`config.mk`:
```
export PLATFORM = ihp-sg13g2
export DESIGN_NAME = mem_bus_arbiter
export DESIGN_NICKNAME = d
export VERILOG_FILES = /design/src/rtl/mem_bus_pkg.sv /design/src/rtl/rr_pick2.sv /design/src/rtl/mem_bus_arbiter.sv
export SDC_FILE = /design/constraint.sdc
export NUM_CORES = 1
export LEC_CHECK = 0
export BUFFER_PORTS_ARGS = -buffer_cell sg13g2_buf_2
export CAP_MARGIN = 25
export CORE_ASPECT_RATIO = 1.5
export CORE_MARGIN = 20
export CORE_UTILIZATION = 27
export DETAILED_ROUTE_END_ITERATION = 12
export PLACE_DENSITY_LB_ADDON = 0.12
export SLEW_MARGIN = 20
export SYNTH_ARGS = -nofsm -noshare
export SYNTH_HDL_FRONTEND = slang
export SYNTH_SLANG_ARGS = --single-unit
```
`constraint.sdc`:
```
create_clock -name clk -period 2.6 [get_ports clk]
set_clock_uncertainty 0.2 [all_clocks]
set_input_delay 0.52 -clock clk [delete_from_list [all_inputs] [get_ports clk]]
set_output_delay 0.52 -clock clk [all_outputs]
set_load 0.1 [all_outputs]
```
`src/rtl/mem_bus_pkg.sv`:
```
// Shared encodings for the memory bus arbiter and its helpers.
package mem_bus_pkg;

  typedef enum logic [1:0] {
    ST_IDLE = 2'd0,
    ST_BUSY = 2'd1,
    ST_DONE = 2'd2
  } state_e;

  localparam logic [31:0] TIMEOUT_FILL = 32'hFFFF_FFFF;

endpackage

```
`src/rtl/rr_pick2.sv`:
```
// Two-way round-robin picker: on a tie the requester that did not win last time wins.
module rr_pick2 (
  input  logic [1:0] req,
  input  logic       last,
  output logic       gnt_valid,
  output logic       gnt_id
);

  // Select a winner from the request pair
  always_comb begin
    gnt_valid = 1'b0;
    gnt_id    = 1'b0;
    case (req)
      2'b01: begin
        gnt_valid = 1'b1;
        gnt_id    = 1'b0;
      end
      2'b10: begin
        gnt_valid = 1'b1;
        gnt_id    = 1'b1;
      end
      2'b11: begin
        gnt_valid = 1'b1;
        gnt_id    = ~last;
      end
      default: begin
        gnt_valid = 1'b0;
        gnt_id    = 1'b0;
      end
    endcase
  end

endmodule

```
`src/rtl/mem_bus_arbiter.sv`:
```
// Shares one valid/ready memory bus between the load/store port (0) and the
// prefetch port (1), one transaction at a time, with a hung-bus watchdog.
module mem_bus_arbiter
  import mem_bus_pkg::*;
#(
  parameter int unsigned TIMEOUT = 255,
  parameter int unsigned CW      = 8
) (
  input  logic        clk,
  input  logic        rstn,
  input  logic        m0_valid,
  input  logic [31:0] m0_addr,
  input  logic [31:0] m0_wdata,
  input  logic [3:0]  m0_wstrb,
  output logic        m0_ready,
  output logic [31:0] m0_rdata,
  output logic        m0_err,
  input  logic        m1_valid,
  input  logic [31:0] m1_addr,
  input  logic [31:0] m1_wdata,
  input  logic [3:0]  m1_wstrb,
  output logic        m1_ready,
  output logic [31:0] m1_rdata,
  output logic        m1_err,
  output logic        mem_valid,
  input  logic        mem_ready,
  output logic [31:0] mem_addr,
  output logic [31:0] mem_wdata,
  output logic [3:0]  mem_wstrb,
  input  logic [31:0] mem_rdata,
  output logic        busy,
  output logic        grant
);

  localparam logic [CW-1:0] WDOG_LAST = CW'(TIMEOUT - 32'd1);
  localparam logic [CW-1:0] WDOG_MAX  = {CW{1'b1}};

  state_e        state_r;
  logic          last_r;
  logic [CW-1:0] wdog_r;
  logic          pick_valid_s;
  logic          pick_id_s;
  logic [31:0]   sel_addr_s;
  logic [31:0]   sel_wdata_s;
  logic [3:0]    sel_wstrb_s;

  rr_pick2 u_pick (
    .req       ({m1_valid, m0_valid}),
    .last      (last_r),
    .gnt_valid (pick_valid_s),
    .gnt_id    (pick_id_s)
  );

  // Route the winning requester's payload toward the bus registers
  always_comb begin
    if (pick_id_s) begin
      sel_addr_s  = m1_addr;
      sel_wdata_s = m1_wdata;
      sel_wstrb_s = m1_wstrb;
    end else begin
      sel_addr_s  = m0_addr;
      sel_wdata_s = m0_wdata;
      sel_wstrb_s = m0_wstrb;
    end
  end

  // Arbitration FSM; every output is registered here
  always_ff @(posedge clk) begin
    if (!rstn) begin
      state_r   <= ST_IDLE;
      mem_valid <= 1'b0;
      mem_addr  <= 32'd0;
      mem_wdata <= 32'd0;
      mem_wstrb <= 4'd0;
      m0_ready  <= 1'b0;
      m0_rdata  <= 32'd0;
      m0_err    <= 1'b0;
      m1_ready  <= 1'b0;
      m1_rdata  <= 32'd0;
      m1_err    <= 1'b0;
      busy      <= 1'b0;
      grant     <= 1'b0;
      last_r    <= 1'b1;
      wdog_r    <= '0;
    end else begin
      case (state_r)
        ST_IDLE: begin
          if (pick_valid_s) begin
            mem_valid <= 1'b1;
            mem_addr  <= sel_addr_s;
            mem_wdata <= sel_wdata_s;
            mem_wstrb <= sel_wstrb_s;
            grant     <= pick_id_s;
            last_r    <= pick_id_s;
            wdog_r    <= '0;
            busy      <= 1'b1;
            state_r   <= ST_BUSY;
          end
        end
        ST_BUSY: begin
          // A real completion beats a watchdog expiry in the same cycle
          if (mem_ready) begin
            mem_valid <= 1'b0;
            mem_wstrb <= 4'd0;
            state_r   <= ST_DONE;
            if (grant) begin
              m1_ready <= 1'b1;
              m1_rdata <= mem_rdata;
              m1_err   <= 1'b0;
            end else begin
              m0_ready <= 1'b1;
              m0_rdata <= mem_rdata;
              m0_err   <= 1'b0;
            end
          end else if ((TIMEOUT != 32'd0) && (wdog_r == WDOG_LAST)) begin
            mem_valid <= 1'b0;
            mem_wstrb <= 4'd0;
            state_r   <= ST_DONE;
            if (grant) begin
              m1_ready <= 1'b1;
              m1_rdata <= TIMEOUT_FILL;
              m1_err   <= 1'b1;
            end else begin
              m0_ready <= 1'b1;
              m0_rdata <= TIMEOUT_FILL;
              m0_err   <= 1'b1;
            end
          end else if (wdog_r != WDOG_MAX) begin
            wdog_r <= wdog_r + CW'(1);
          end
        end
        ST_DONE: begin
          // Gap cycle: lets the requester drop or replace valid after ready
          m0_ready <= 1'b0;
          m0_err   <= 1'b0;
          m1_ready <= 1'b0;
          m1_err   <= 1'b0;
          busy     <= 1'b0;
          state_r  <= ST_IDLE;
        end
        default: begin
          mem_valid <= 1'b0;
          busy      <= 1'b0;
          state_r   <= ST_IDLE;
        end
      endcase
    end
  end

endmodule

```
==> out/results.ini, run 1 <==
[global_route]
grt_max_degree=17
grt_usage_pct=7.24
grt_pass1_vias=7662
antenna_found_initial=0
grt_pass1_wl_um=55600
overflow=0

[flow_run]
maxCapViolations=0

[synthesis]
syn_area_sq_mm=0.0133
ys_ff_latch=150
ys_seq_area_share_pct=55.3
synth_compound_area_share_pct=24.3
yosys_warnings=1
ys_types=34
ys.flop_type=dfrbpq_1
synth_top_area_share_pct=55.3
synth_comb_area_leader=compound AO/OA/AOI/OAI gates
yosysTopAreaCell=dfrbpq_1
synthSimpleGateAreaFrac_pct=11.5
synth_cells=841
synthTopCellsByArea=dfrbpq_1, a21oi_1, o21ai_1
synth_xor_area_share_pct=0
ys_top_cells_by_count=a21oi_1, dfrbpq_1, inv_1, nand2_1, nor2_1
synthMuxAreaShare_pct=0.410
yosysMostFrequentCell=a21oi_1
synth.avg_cell_area_sq_um=15.8

[placed_design]
io_buffers=311
gp_routability_congestion=0.594
hpwl_um=31300
place_inst=1332
post-place-ws_ns=0.645

[route]
wl_metal4_um=186
drtIter0Drc=238
vias=6948
drt_first_pass_iters=6
vias_per_cell=4.99
top_layer=Metal4
routed_wl_um=37600
drt-metal2-wl_um=17500
ant_nets=0
route.metal3.wl_um=19900
post_drt_wl_per_cell_um=27.0
drc=0

[hold_path]
hold_class=flop to flop
min_from=m1_rdata[30]

[sta]
max_freq_mhz=579
setup_ws_ns=0.873
relSlewSlack_pct=81.1
min_period_ns=1.73
tns_ns=0
tightest_slew_ns=0.475
min_period_over_period_pct=66.4
hold_viol=0
rsz0062_at_grt=no
drv_fanout=1
slew_viol_final=0
setup_viol=0

[cells_and_area]
seq_area_sq_mm=0.00735
insertedDiodeCount=0
drive_above_1_share_pct=28.2
syn2layout_area_growth_pct=42.5
n_fill_cell=3211
multiInputGateArea_sq_mm=0.00481
final_nets=1556
fin_cells=1391

[power_and_ir_drop]
seqPwrFrac_pct=46.3
p_sw_share_pct=25.8
combPwrFrac_pct=18.1
ir_drop_uv=4540
p_per_area_mw_per_mm2=394
p_switching_mw=1.92
internal_power_mw=5.53
clockPowerShare_pct=35.6
p_leak_nw=1940

[setup_path]
cp_num_buf_inv=2
criticalPathCategory=flop to flop
worst-path-max-fanout=7
startpoint_type=flop
arrival_ns=1.77
rr_startpoint=wdog_r[3]
startpoint=wdog_r[3]
critPathCaptureType=flop
cpPeakStageDelay_ns=0.28
crit_chain=nand4_1, nor3_2, o21ai_1, buf_4, buf_1, a21oi_1
crit_family=simple AND/OR/NAND/NOR gates
critPathRequiredTime_ns=2.65
crit_slowest_cell=nand4_1

[floorplan]
core_sq_mm=0.0486
die_area_sq_mm=0.0689
die_h_um=312
tapCellCount=0
io_pins=312
initial_utilization_pct=27.4
rows=71
die_x_um=221

[outcome]
violations=max-fanout violations
status=complete, but fails checks

[clock_network]
clock-sinks=150
clock-root-buffer=buf_8
cts_max_path_buffers=3
cts_htree_levels=5
cts_made_buffers=49
cts_setup_buffers=0
clkLatencyLatePin_ns=0.37
cts_tree=done
path_clk_slew_ns=0.03
cts_resized=0
cts_hold_buf=0

layer usage:
layer / track usage (%) / up-vias
Metal5: 0 / -
Metal4: 0 / 0
Metal3: 13.5 / 35
Metal2: 15.6 / 3021
Metal1: - / 3892
final timing paths:
check	endpoint	slack (ns)	cells past startpoint
worst min register to register	m1_rdata[30]	0.09	2
worst max register to register	m1_rdata[17]	0.87	6
worst max-delay path	m1_rdata[17]	0.87	6
worst min-delay path	m1_rdata[30]	0.09	2
final cells by class:
class	count	share of cell area, %
repair buffers	417	19.6
clock inverters	10	0.287
multi-input cells	539	25.4
clock buffers	49	7.94
inverters	76	2.19
tie cells	150	5.75
flip-flops and latches	150	38.8
worst register-to-register path: stages (launching register included):
cell and delay, ns:
dfrbpq_1 0.21, nand4_1 0.29, nor3_2 0.24, o21ai_1 0.28
buf_4 0.17, buf_1 0.13, a21oi_1 0.09
cell families after synthesis:
| logic type | Yosys count |
|---|---|
| flip-flops | 150 |
| AND/OR/NAND/NOR | 190 |
| other | 1 |
| multiplexers | 3 |
| AO/OA/AOI/OAI | 346 |
| buffers and inverters | 151 |
sequential cells by signal (all words and copies together) (netlist names):
register / cells
busy: 1
grant: 1
last_r: 1
m0_err: 1
m0_rdata: 32
m0_ready: 1
m1_err: 1
m1_rdata: 32
m1_ready: 1
mem_addr: 32
mem_valid: 1
mem_wdata: 32
mem_wstrb: 4
state_r: 2
wdog_r: 8
power groups by stage:
| stage | clock (mW) | sequential (mW) | combinational, mW |
|---|---|---|---|
| after global placement | 0 | 3.48 | 1.36 |
| after global routing | 2.81 | 3.47 | 1.44 |
| after CTS | 2.70 | 3.46 | 1.36 |
| after detailed placement | 0 | 3.48 | 1.36 |
| final | 2.65 | 3.46 | 1.35 |
| after floorplan | 0 | 4.11 | 0.315 |
per-stage QoR:
stage	total power, mW	cell area (sq um)	util, %	hold WS [ns]
2_1_floorplan	4.43	14400	-	0.0807
3_3_place_gp	4.85	17400	35.8	0.0837
3_5_place_dp	4.85	17400	35.8	0.0841
4_1_cts	7.52	18900	39.0	0.0912
5_1_grt	7.73	18900	39.0	0.0976
6_report	7.46	18900	39.0	0.0894
layout by cell type (no fill, tap or decap), types with 2 or more instances in the layout:
master      n
a21oi_2    11
inv_1      85
nand3_1     6
buf_2     317
buf_1      92
a22oi_1     3
nor4_1      2
buf_4       2
or2_1       2
nand2b_1    3
o21ai_1    74
a21oi_1   254
nor2_1     75
mux2_1      3
tiehi     150
a221oi_1    4
nor3_1      8
nand4_1     3
buf_8      39
dfrbpq_1  150
nand3b_1    3
nand2_1    75
and3_1      2
buf_16     16
or3_2       2
No activity file was read; power rests on OpenSTA's default activity.
==> run 2: changes to the inputs <==
- clock period: 2.6 -> 1.7 ns (I/O delays scaled with it)
==> run 2 against run 1 <==
Net effect: largest power group unchanged; highest routed layer unchanged; sequential power increased by 53%; wire length increased by 6.4%; maximum frequency increased by 8.6%; sequential cell count unchanged; design area increased by 13%; power increased by 57%; the run still ends with max-fanout violations unresolved; core utilization increased by 5.1 points; critical path type unchanged; hold slack got worse by 0.077 ns.
==> out/results.ini, run 2 (synthesis results as in run 1) <==
[sta]
hold_viol=0  ; unchanged
tns_ns=0  ; unchanged
relSlewSlack_pct=89.5  ; was 81.1%
drv_fanout=1  ; unchanged
max_freq_mhz=629  ; was 579 MHz
tightest_slew_ns=0.264  ; was 0.475 ns
slew_viol_final=0  ; unchanged
min_period_over_period_pct=93.5  ; was 66.4%
min_period_ns=1.59  ; was 1.73 ns
setup_viol=0  ; unchanged

[route]
ant_nets=0  ; unchanged
drtIter0Drc=222  ; was 238
vias=7667  ; was 6,948
post_drt_wl_per_cell_um=25.9  ; was 27.0 um
routed_wl_um=40000  ; was 37,600 um
drt_first_pass_iters=5  ; was 6
drc=0  ; unchanged
vias_per_cell=4.97  ; was 4.99

[placed_design]
gp_routability_congestion=0.596  ; was 0.594
io_buffers=311  ; unchanged
hpwl_um=31900  ; was 31,300 um
place_inst=1353  ; was 1,332

[setup_path]
critPathRequiredTime_ns=1.76  ; was 2.65 ns
worst-path-max-fanout=5  ; was 7
r2r-end=mem_wstrb[3]  ; was m1_rdata[17]
startpoint_type=flop  ; unchanged
criticalPathCategory=flop to flop  ; unchanged
rr_startpoint=wdog_r[1]  ; was wdog_r[3]
crit_slowest_cell=dlygate4sd3_1  ; was nand4_1
cpPeakStageDelay_ns=0.40  ; was 0.28 ns
startpoint=wdog_r[1]  ; was wdog_r[3]
arrival_ns=1.65  ; was 1.77 ns
reg2reg_depth=7  ; was 6
crit_chain=nand4_1, buf_1, nor4_1, nand3b_1, buf_4, a221oi_1, dlygate4sd3_1  ; was nand4_1, nor3_2, o21ai_1, buf_4, buf_1, a21oi_1
ff2ff_setup_slack_ns=0.11  ; was 0.87 ns
critPathCaptureType=flop  ; unchanged

[power_and_ir_drop]
ir_drop_uv=5590  ; was 4540 uV
p_total_mw=11.7  ; was 7.46 mW
p_per_area_mw_per_mm2=547  ; was 394 mW/mm^2
p_leak_nw=1850  ; was 1940 nW

[clock_network]
clkLatencyLatePin_ns=0.38  ; was 0.37 ns
path_clk_slew_ns=0.03  ; about the same
clock-sinks=150  ; unchanged
clock-root-buffer=buf_8  ; unchanged
cts_max_path_buffers=3  ; unchanged
cts_made_buffers=49  ; unchanged
cts_tree=done  ; unchanged
cts_htree_levels=5  ; unchanged

[cells_and_area]
drive_above_1_share_pct=27.6  ; was 28.2%
fin_cells=1543  ; was 1,391
most-common-layout-cells=buf_2, a21oi_1, tiehi  ; was buf_2, a21oi_1, dfrbpq_1, tiehi, buf_1
insertedDiodeCount=0  ; unchanged
n_fill_cell=2999  ; was 3,211
syn2layout_area_growth_pct=61.2  ; was 42.5%
final_nets=1708  ; was 1,556
final_common_cell=buf_2  ; unchanged

[hold_path]
whs_endpoint=mem_wdata[19]  ; was m1_rdata[30]
min_from=m1_wdata[19]  ; was m1_rdata[30]
hold_class=input port to flop  ; was flop to flop
min_path_cells=3  ; was 2

[floorplan]
core_sq_mm=0.0486  ; unchanged
tapCellCount=0  ; unchanged
die_h_um=312  ; unchanged
initial_utilization_pct=27.4  ; unchanged
rows=71  ; unchanged
die_area_sq_mm=0.0689  ; unchanged
io_pins=312  ; unchanged
die_x_um=221  ; unchanged

[global_route]
grt_pass1_wl_um=59000  ; was 55,600 um
grt_max_degree=17  ; unchanged
grt_usage_pct=7.68  ; was 7.24%
overflow=0  ; unchanged
grt_pass1_vias=8418  ; was 7,662
antenna_found_initial=0  ; unchanged

[outcome]
violations=max-fanout violations  ; unchanged
status=complete, but fails checks  ; unchanged

[flow_run]
maxCapViolations=0  ; unchanged

==> run 2: worst max path at each step <==
stage | end | slack [ns] | cells past startpoint
final | mem_wstrb[3] | 0.11 | 7
after floorplan | m1_rdata[30] | 0.27 | 6
after global placement | mem_addr[1] | 0.13 | 8
after detailed placement | mem_addr[27] | 0.05 | 9
after CTS | mem_wstrb[3] | 0.04 | 6
after global routing | mem_wstrb[3] | -0.004 | 7
==> run 2: area by class of cell <==
cell class | count | area [sq um] | area share (%)
inverter | 76 | 415 | 1.94
sequential | 150 | 7350 | 34.3
clock buffer | 49 | 1500 | 7.02
tie | 150 | 1090 | 5.08
timing repair buffer | 569 | 6190 | 28.9
clock inverter | 10 | 54.4 | 0.254
multi-input combinational | 539 | 4820 | 22.5
==> run 2: power breakdown <==
part	internal (mW)	total, mW	switching, mW
registers	5.17	5.29	0.117
clock network	2.81	4.09	1.28
logic	0.725	2.35	1.62
==> run 2: through the flow <==
step | setup slack (ns) | utilization, % | cell area (sq um) | hold WS, ns
finish | 0.110 | 44.1 | 21400 | 0.0123
floorplan | 0.269 | - | 14400 | 0.0807
global route | -0.00398 | 44.1 | 21400 | 0.000640
global placement | 0.131 | 36.5 | 17700 | 0.0767
detailed placement | 0.0546 | 36.5 | 17700 | 0.0772
CTS | 0.0447 | 44.0 | 21400 | 0.000410
==> run 2: timing repair <==
action | CTS | global route
hold buffers | 127 | 1
setup buffers | 0 | 3
endpoints found under the hold margin | 124 | 1
endpoints found under the setup margin | 0 | 8
resized for setup | 0 | 6
==> run 2: layer usage <==
| metal | up-vias | global-route usage (%) | wire (um) |
|---|---|---|---|
| Metal3 | 70 | 13.7 | 20200 |
| Metal4 | 0 | 0 | 477 |
| Metal5 | - | 0 | 0 |
| Metal1 | 4200 | - | - |
| Metal2 | 3397 | 17.3 | 19300 |
==> run 2: worst max-delay path, delay by kind of cell (launching register included) <==
kind / cells / cell delay, ns
compound gates: 1 / 0.04
simple gates: 3 / 0.37
flops: 1 / 0.22
buf+inv: 3 / 0.65
==> run 3: changes to the inputs <==
- CELL_PAD_IN_SITES_DETAIL_PLACEMENT: not set -> 0
- CELL_PAD_IN_SITES_GLOBAL_PLACEMENT: not set -> 1
==> run 3 against run 2 <==
Net effect: the run still ends with max-fanout violations unresolved; combinational power shrank 3%; wire length shrank 1.6%; critical path depth grew 1; critical endpoint is now mem_addr[9]; count of clock-buffer cells in the layout is the same; sequential share of layout area grew 0.69 points; setup slack gained 0.0099 ns; global-route usage shrank 0.13 points.
==> out/results.ini, run 3 (synthesis results as in run 1) <==
[setup_path]
startpoint_type=flop  ; unchanged
critPathCaptureType=flop  ; unchanged
criticalPathCategory=flop to flop  ; unchanged
critPathRequiredTime_ns=1.75  ; was 1.76 ns
arrival_ns=1.63  ; was 1.65 ns
worst-path-max-fanout=8  ; was 5

[route]
drc=0  ; unchanged
vias=7463  ; was 7,667
post_drt_wl_per_cell_um=25.9  ; about the same
ant_nets=0  ; unchanged
vias_per_cell=4.91  ; was 4.97
drt_first_pass_iters=4  ; was 5
drtIter0Drc=247  ; was 222
routed_wl_um=39400  ; was 40,000 um

[placed_design]
place_area_sq_mm=0.0176  ; was 0.0177 sq mm
io_buffers=311  ; unchanged
post-place-ws_ns=0.120  ; was 0.0546 ns
hpwl_um=32000  ; was 31,900 um
gp_routability_congestion=0.598  ; was 0.596

[global_route]
grt_max_degree=17  ; unchanged
antenna_found_initial=0  ; unchanged
overflow=0  ; unchanged
grt_pass1_wl_um=58100  ; was 59,000 um
grt_pass1_vias=8277  ; was 8,418
grt_usage_pct=7.55  ; was 7.68%

[cells_and_area]
final_common_cell=buf_2  ; unchanged
syn2layout_area_growth_pct=58.0  ; was 61.2%
insertedDiodeCount=0  ; unchanged
final_util_pct=43.2  ; was 44.1%
n_fill_cell=3086  ; was 2,999
drive_above_1_share_pct=27.8  ; was 27.6%
final_nets=1686  ; was 1,708
most-common-layout-cells=buf_2, a21oi_1, tiehi  ; unchanged
stdcell_area_sq_mm=0.0210  ; was 0.0214 sq mm

[clock_network]
cts_htree_levels=5  ; unchanged
path_clk_slew_ns=0.03  ; about the same
cts_max_path_buffers=3  ; unchanged
cts_made_buffers=49  ; unchanged
cts_tree=done  ; unchanged
clkLatencyLatePin_ns=0.37  ; was 0.38 ns
clock-sinks=150  ; unchanged
clock-root-buffer=buf_8  ; unchanged

[power_and_ir_drop]
p_per_area_mw_per_mm2=554  ; was 547 mW/mm^2
ir_drop_uv=8640  ; was 5590 uV
combPwrFrac_pct=19.6  ; was 20.0%
clockPowerShare_pct=35.0  ; was 34.9%
seqPwrFrac_pct=45.4  ; was 45.1%
p_leak_nw=1850  ; about the same
p_sw_share_pct=25.7  ; was 25.8%
p_switching_mw=2.99  ; was 3.02 mW
internal_power_mw=8.64  ; was 8.70 mW

[sta]
min_period_ns=1.58  ; was 1.59 ns
whs_ns=0.00885  ; was 0.0123 ns
rsz0062_at_grt=no
setup_ws_ns=0.120  ; was 0.110 ns
drv_fanout=1  ; unchanged
slew_viol_final=0  ; unchanged
tns_ns=0  ; unchanged
max_freq_mhz=633  ; was 629 MHz
relSlewSlack_pct=88.2  ; was 89.5%
min_period_over_period_pct=93.0  ; was 93.5%
hold_viol=0  ; unchanged
setup_viol=0  ; unchanged
tightest_slew_ns=0.296  ; was 0.264 ns

[flow_run]
maxCapViolations=0  ; unchanged

[outcome]
violations=max-fanout violations  ; unchanged
status=complete, but fails checks  ; unchanged

[floorplan]
die_x_um=221  ; unchanged
rows=71  ; unchanged
tapCellCount=0  ; unchanged
io_pins=312  ; unchanged
die_area_sq_mm=0.0689  ; unchanged
die_h_um=312  ; unchanged
initial_utilization_pct=27.4  ; unchanged
core_sq_mm=0.0486  ; unchanged

[hold_path]
hold_class=input port to flop  ; unchanged

-- run 3: cell type report --
class                      count  area (sq um)  area share [%]
clock buffer                  49          1500            7.16
clock inverter                10          54.4           0.259
inverter                      76           415            1.98
multi-input combinational    539          4820            22.9
sequential                   150          7350            35.0
tie                          150          1090            5.19
timing repair buffer         547          5770            27.5
-- run 3: critical path, stage by stage (launching register included) --
cell           delay [ns]
dfrbpq_1             0.18
nand2_1              0.05
and2_1               0.16
buf_8                0.12
buf_8                0.08
buf_2                0.12
a21oi_1              0.08
dlygate4sd3_1        0.39
a21oi_1              0.07
-- run 3: through the flow --
stage / power [mW] / cells
finish: 11.6 / 1521
global route: 12.1 / 1521
CTS: 11.7 / 1519
detailed placement: 7.43 / 1351
global placement: 7.43 / 1351
floorplan: 6.77 / 990
-- run 3: power groups by stage --
stage	Clock, mW	Sequential [mW]	Combinational [mW]
3_5_place_dp	0	5.32	2.11
4_1_cts	4.14	5.28	2.29
3_3_place_gp	0	5.32	2.12
6_report	4.07	5.28	2.28
5_1_grt	4.33	5.31	2.43
2_1_floorplan	0	6.29	0.482
-- run 3: what timing repair did --
action / CTS / global route
endpoints found under the setup margin: 0 / 9
hold buffers: 109 / 1
hold endpoints to repair: 122 / 1
setup buffers: 0 / 1
resized for setup: 0 / 4
-- run 3: worst paths after layout --
kind | start | to | slack, ns | cells past startpoint
setup / recovery | last_r | mem_addr[9] | 0.12 | 8
setup reg to reg | last_r | mem_addr[9] | 0.12 | 8
hold reg to reg | m1_rdata[26] | m1_rdata[26] | 0.09 | 2
hold / removal | m1_wdata[22] | mem_wdata[22] | 0.009 | 3
-- run 3: metal layers --
metal | vias up | routed length [um] | global-route usage, %
Metal1 | 4154 | - | -
Metal2 | 3250 | 19300 | 17.0
Metal3 | 59 | 19700 | 13.4
Metal4 | 0 | 360 | 0
Metal5 | - | 0 | 0
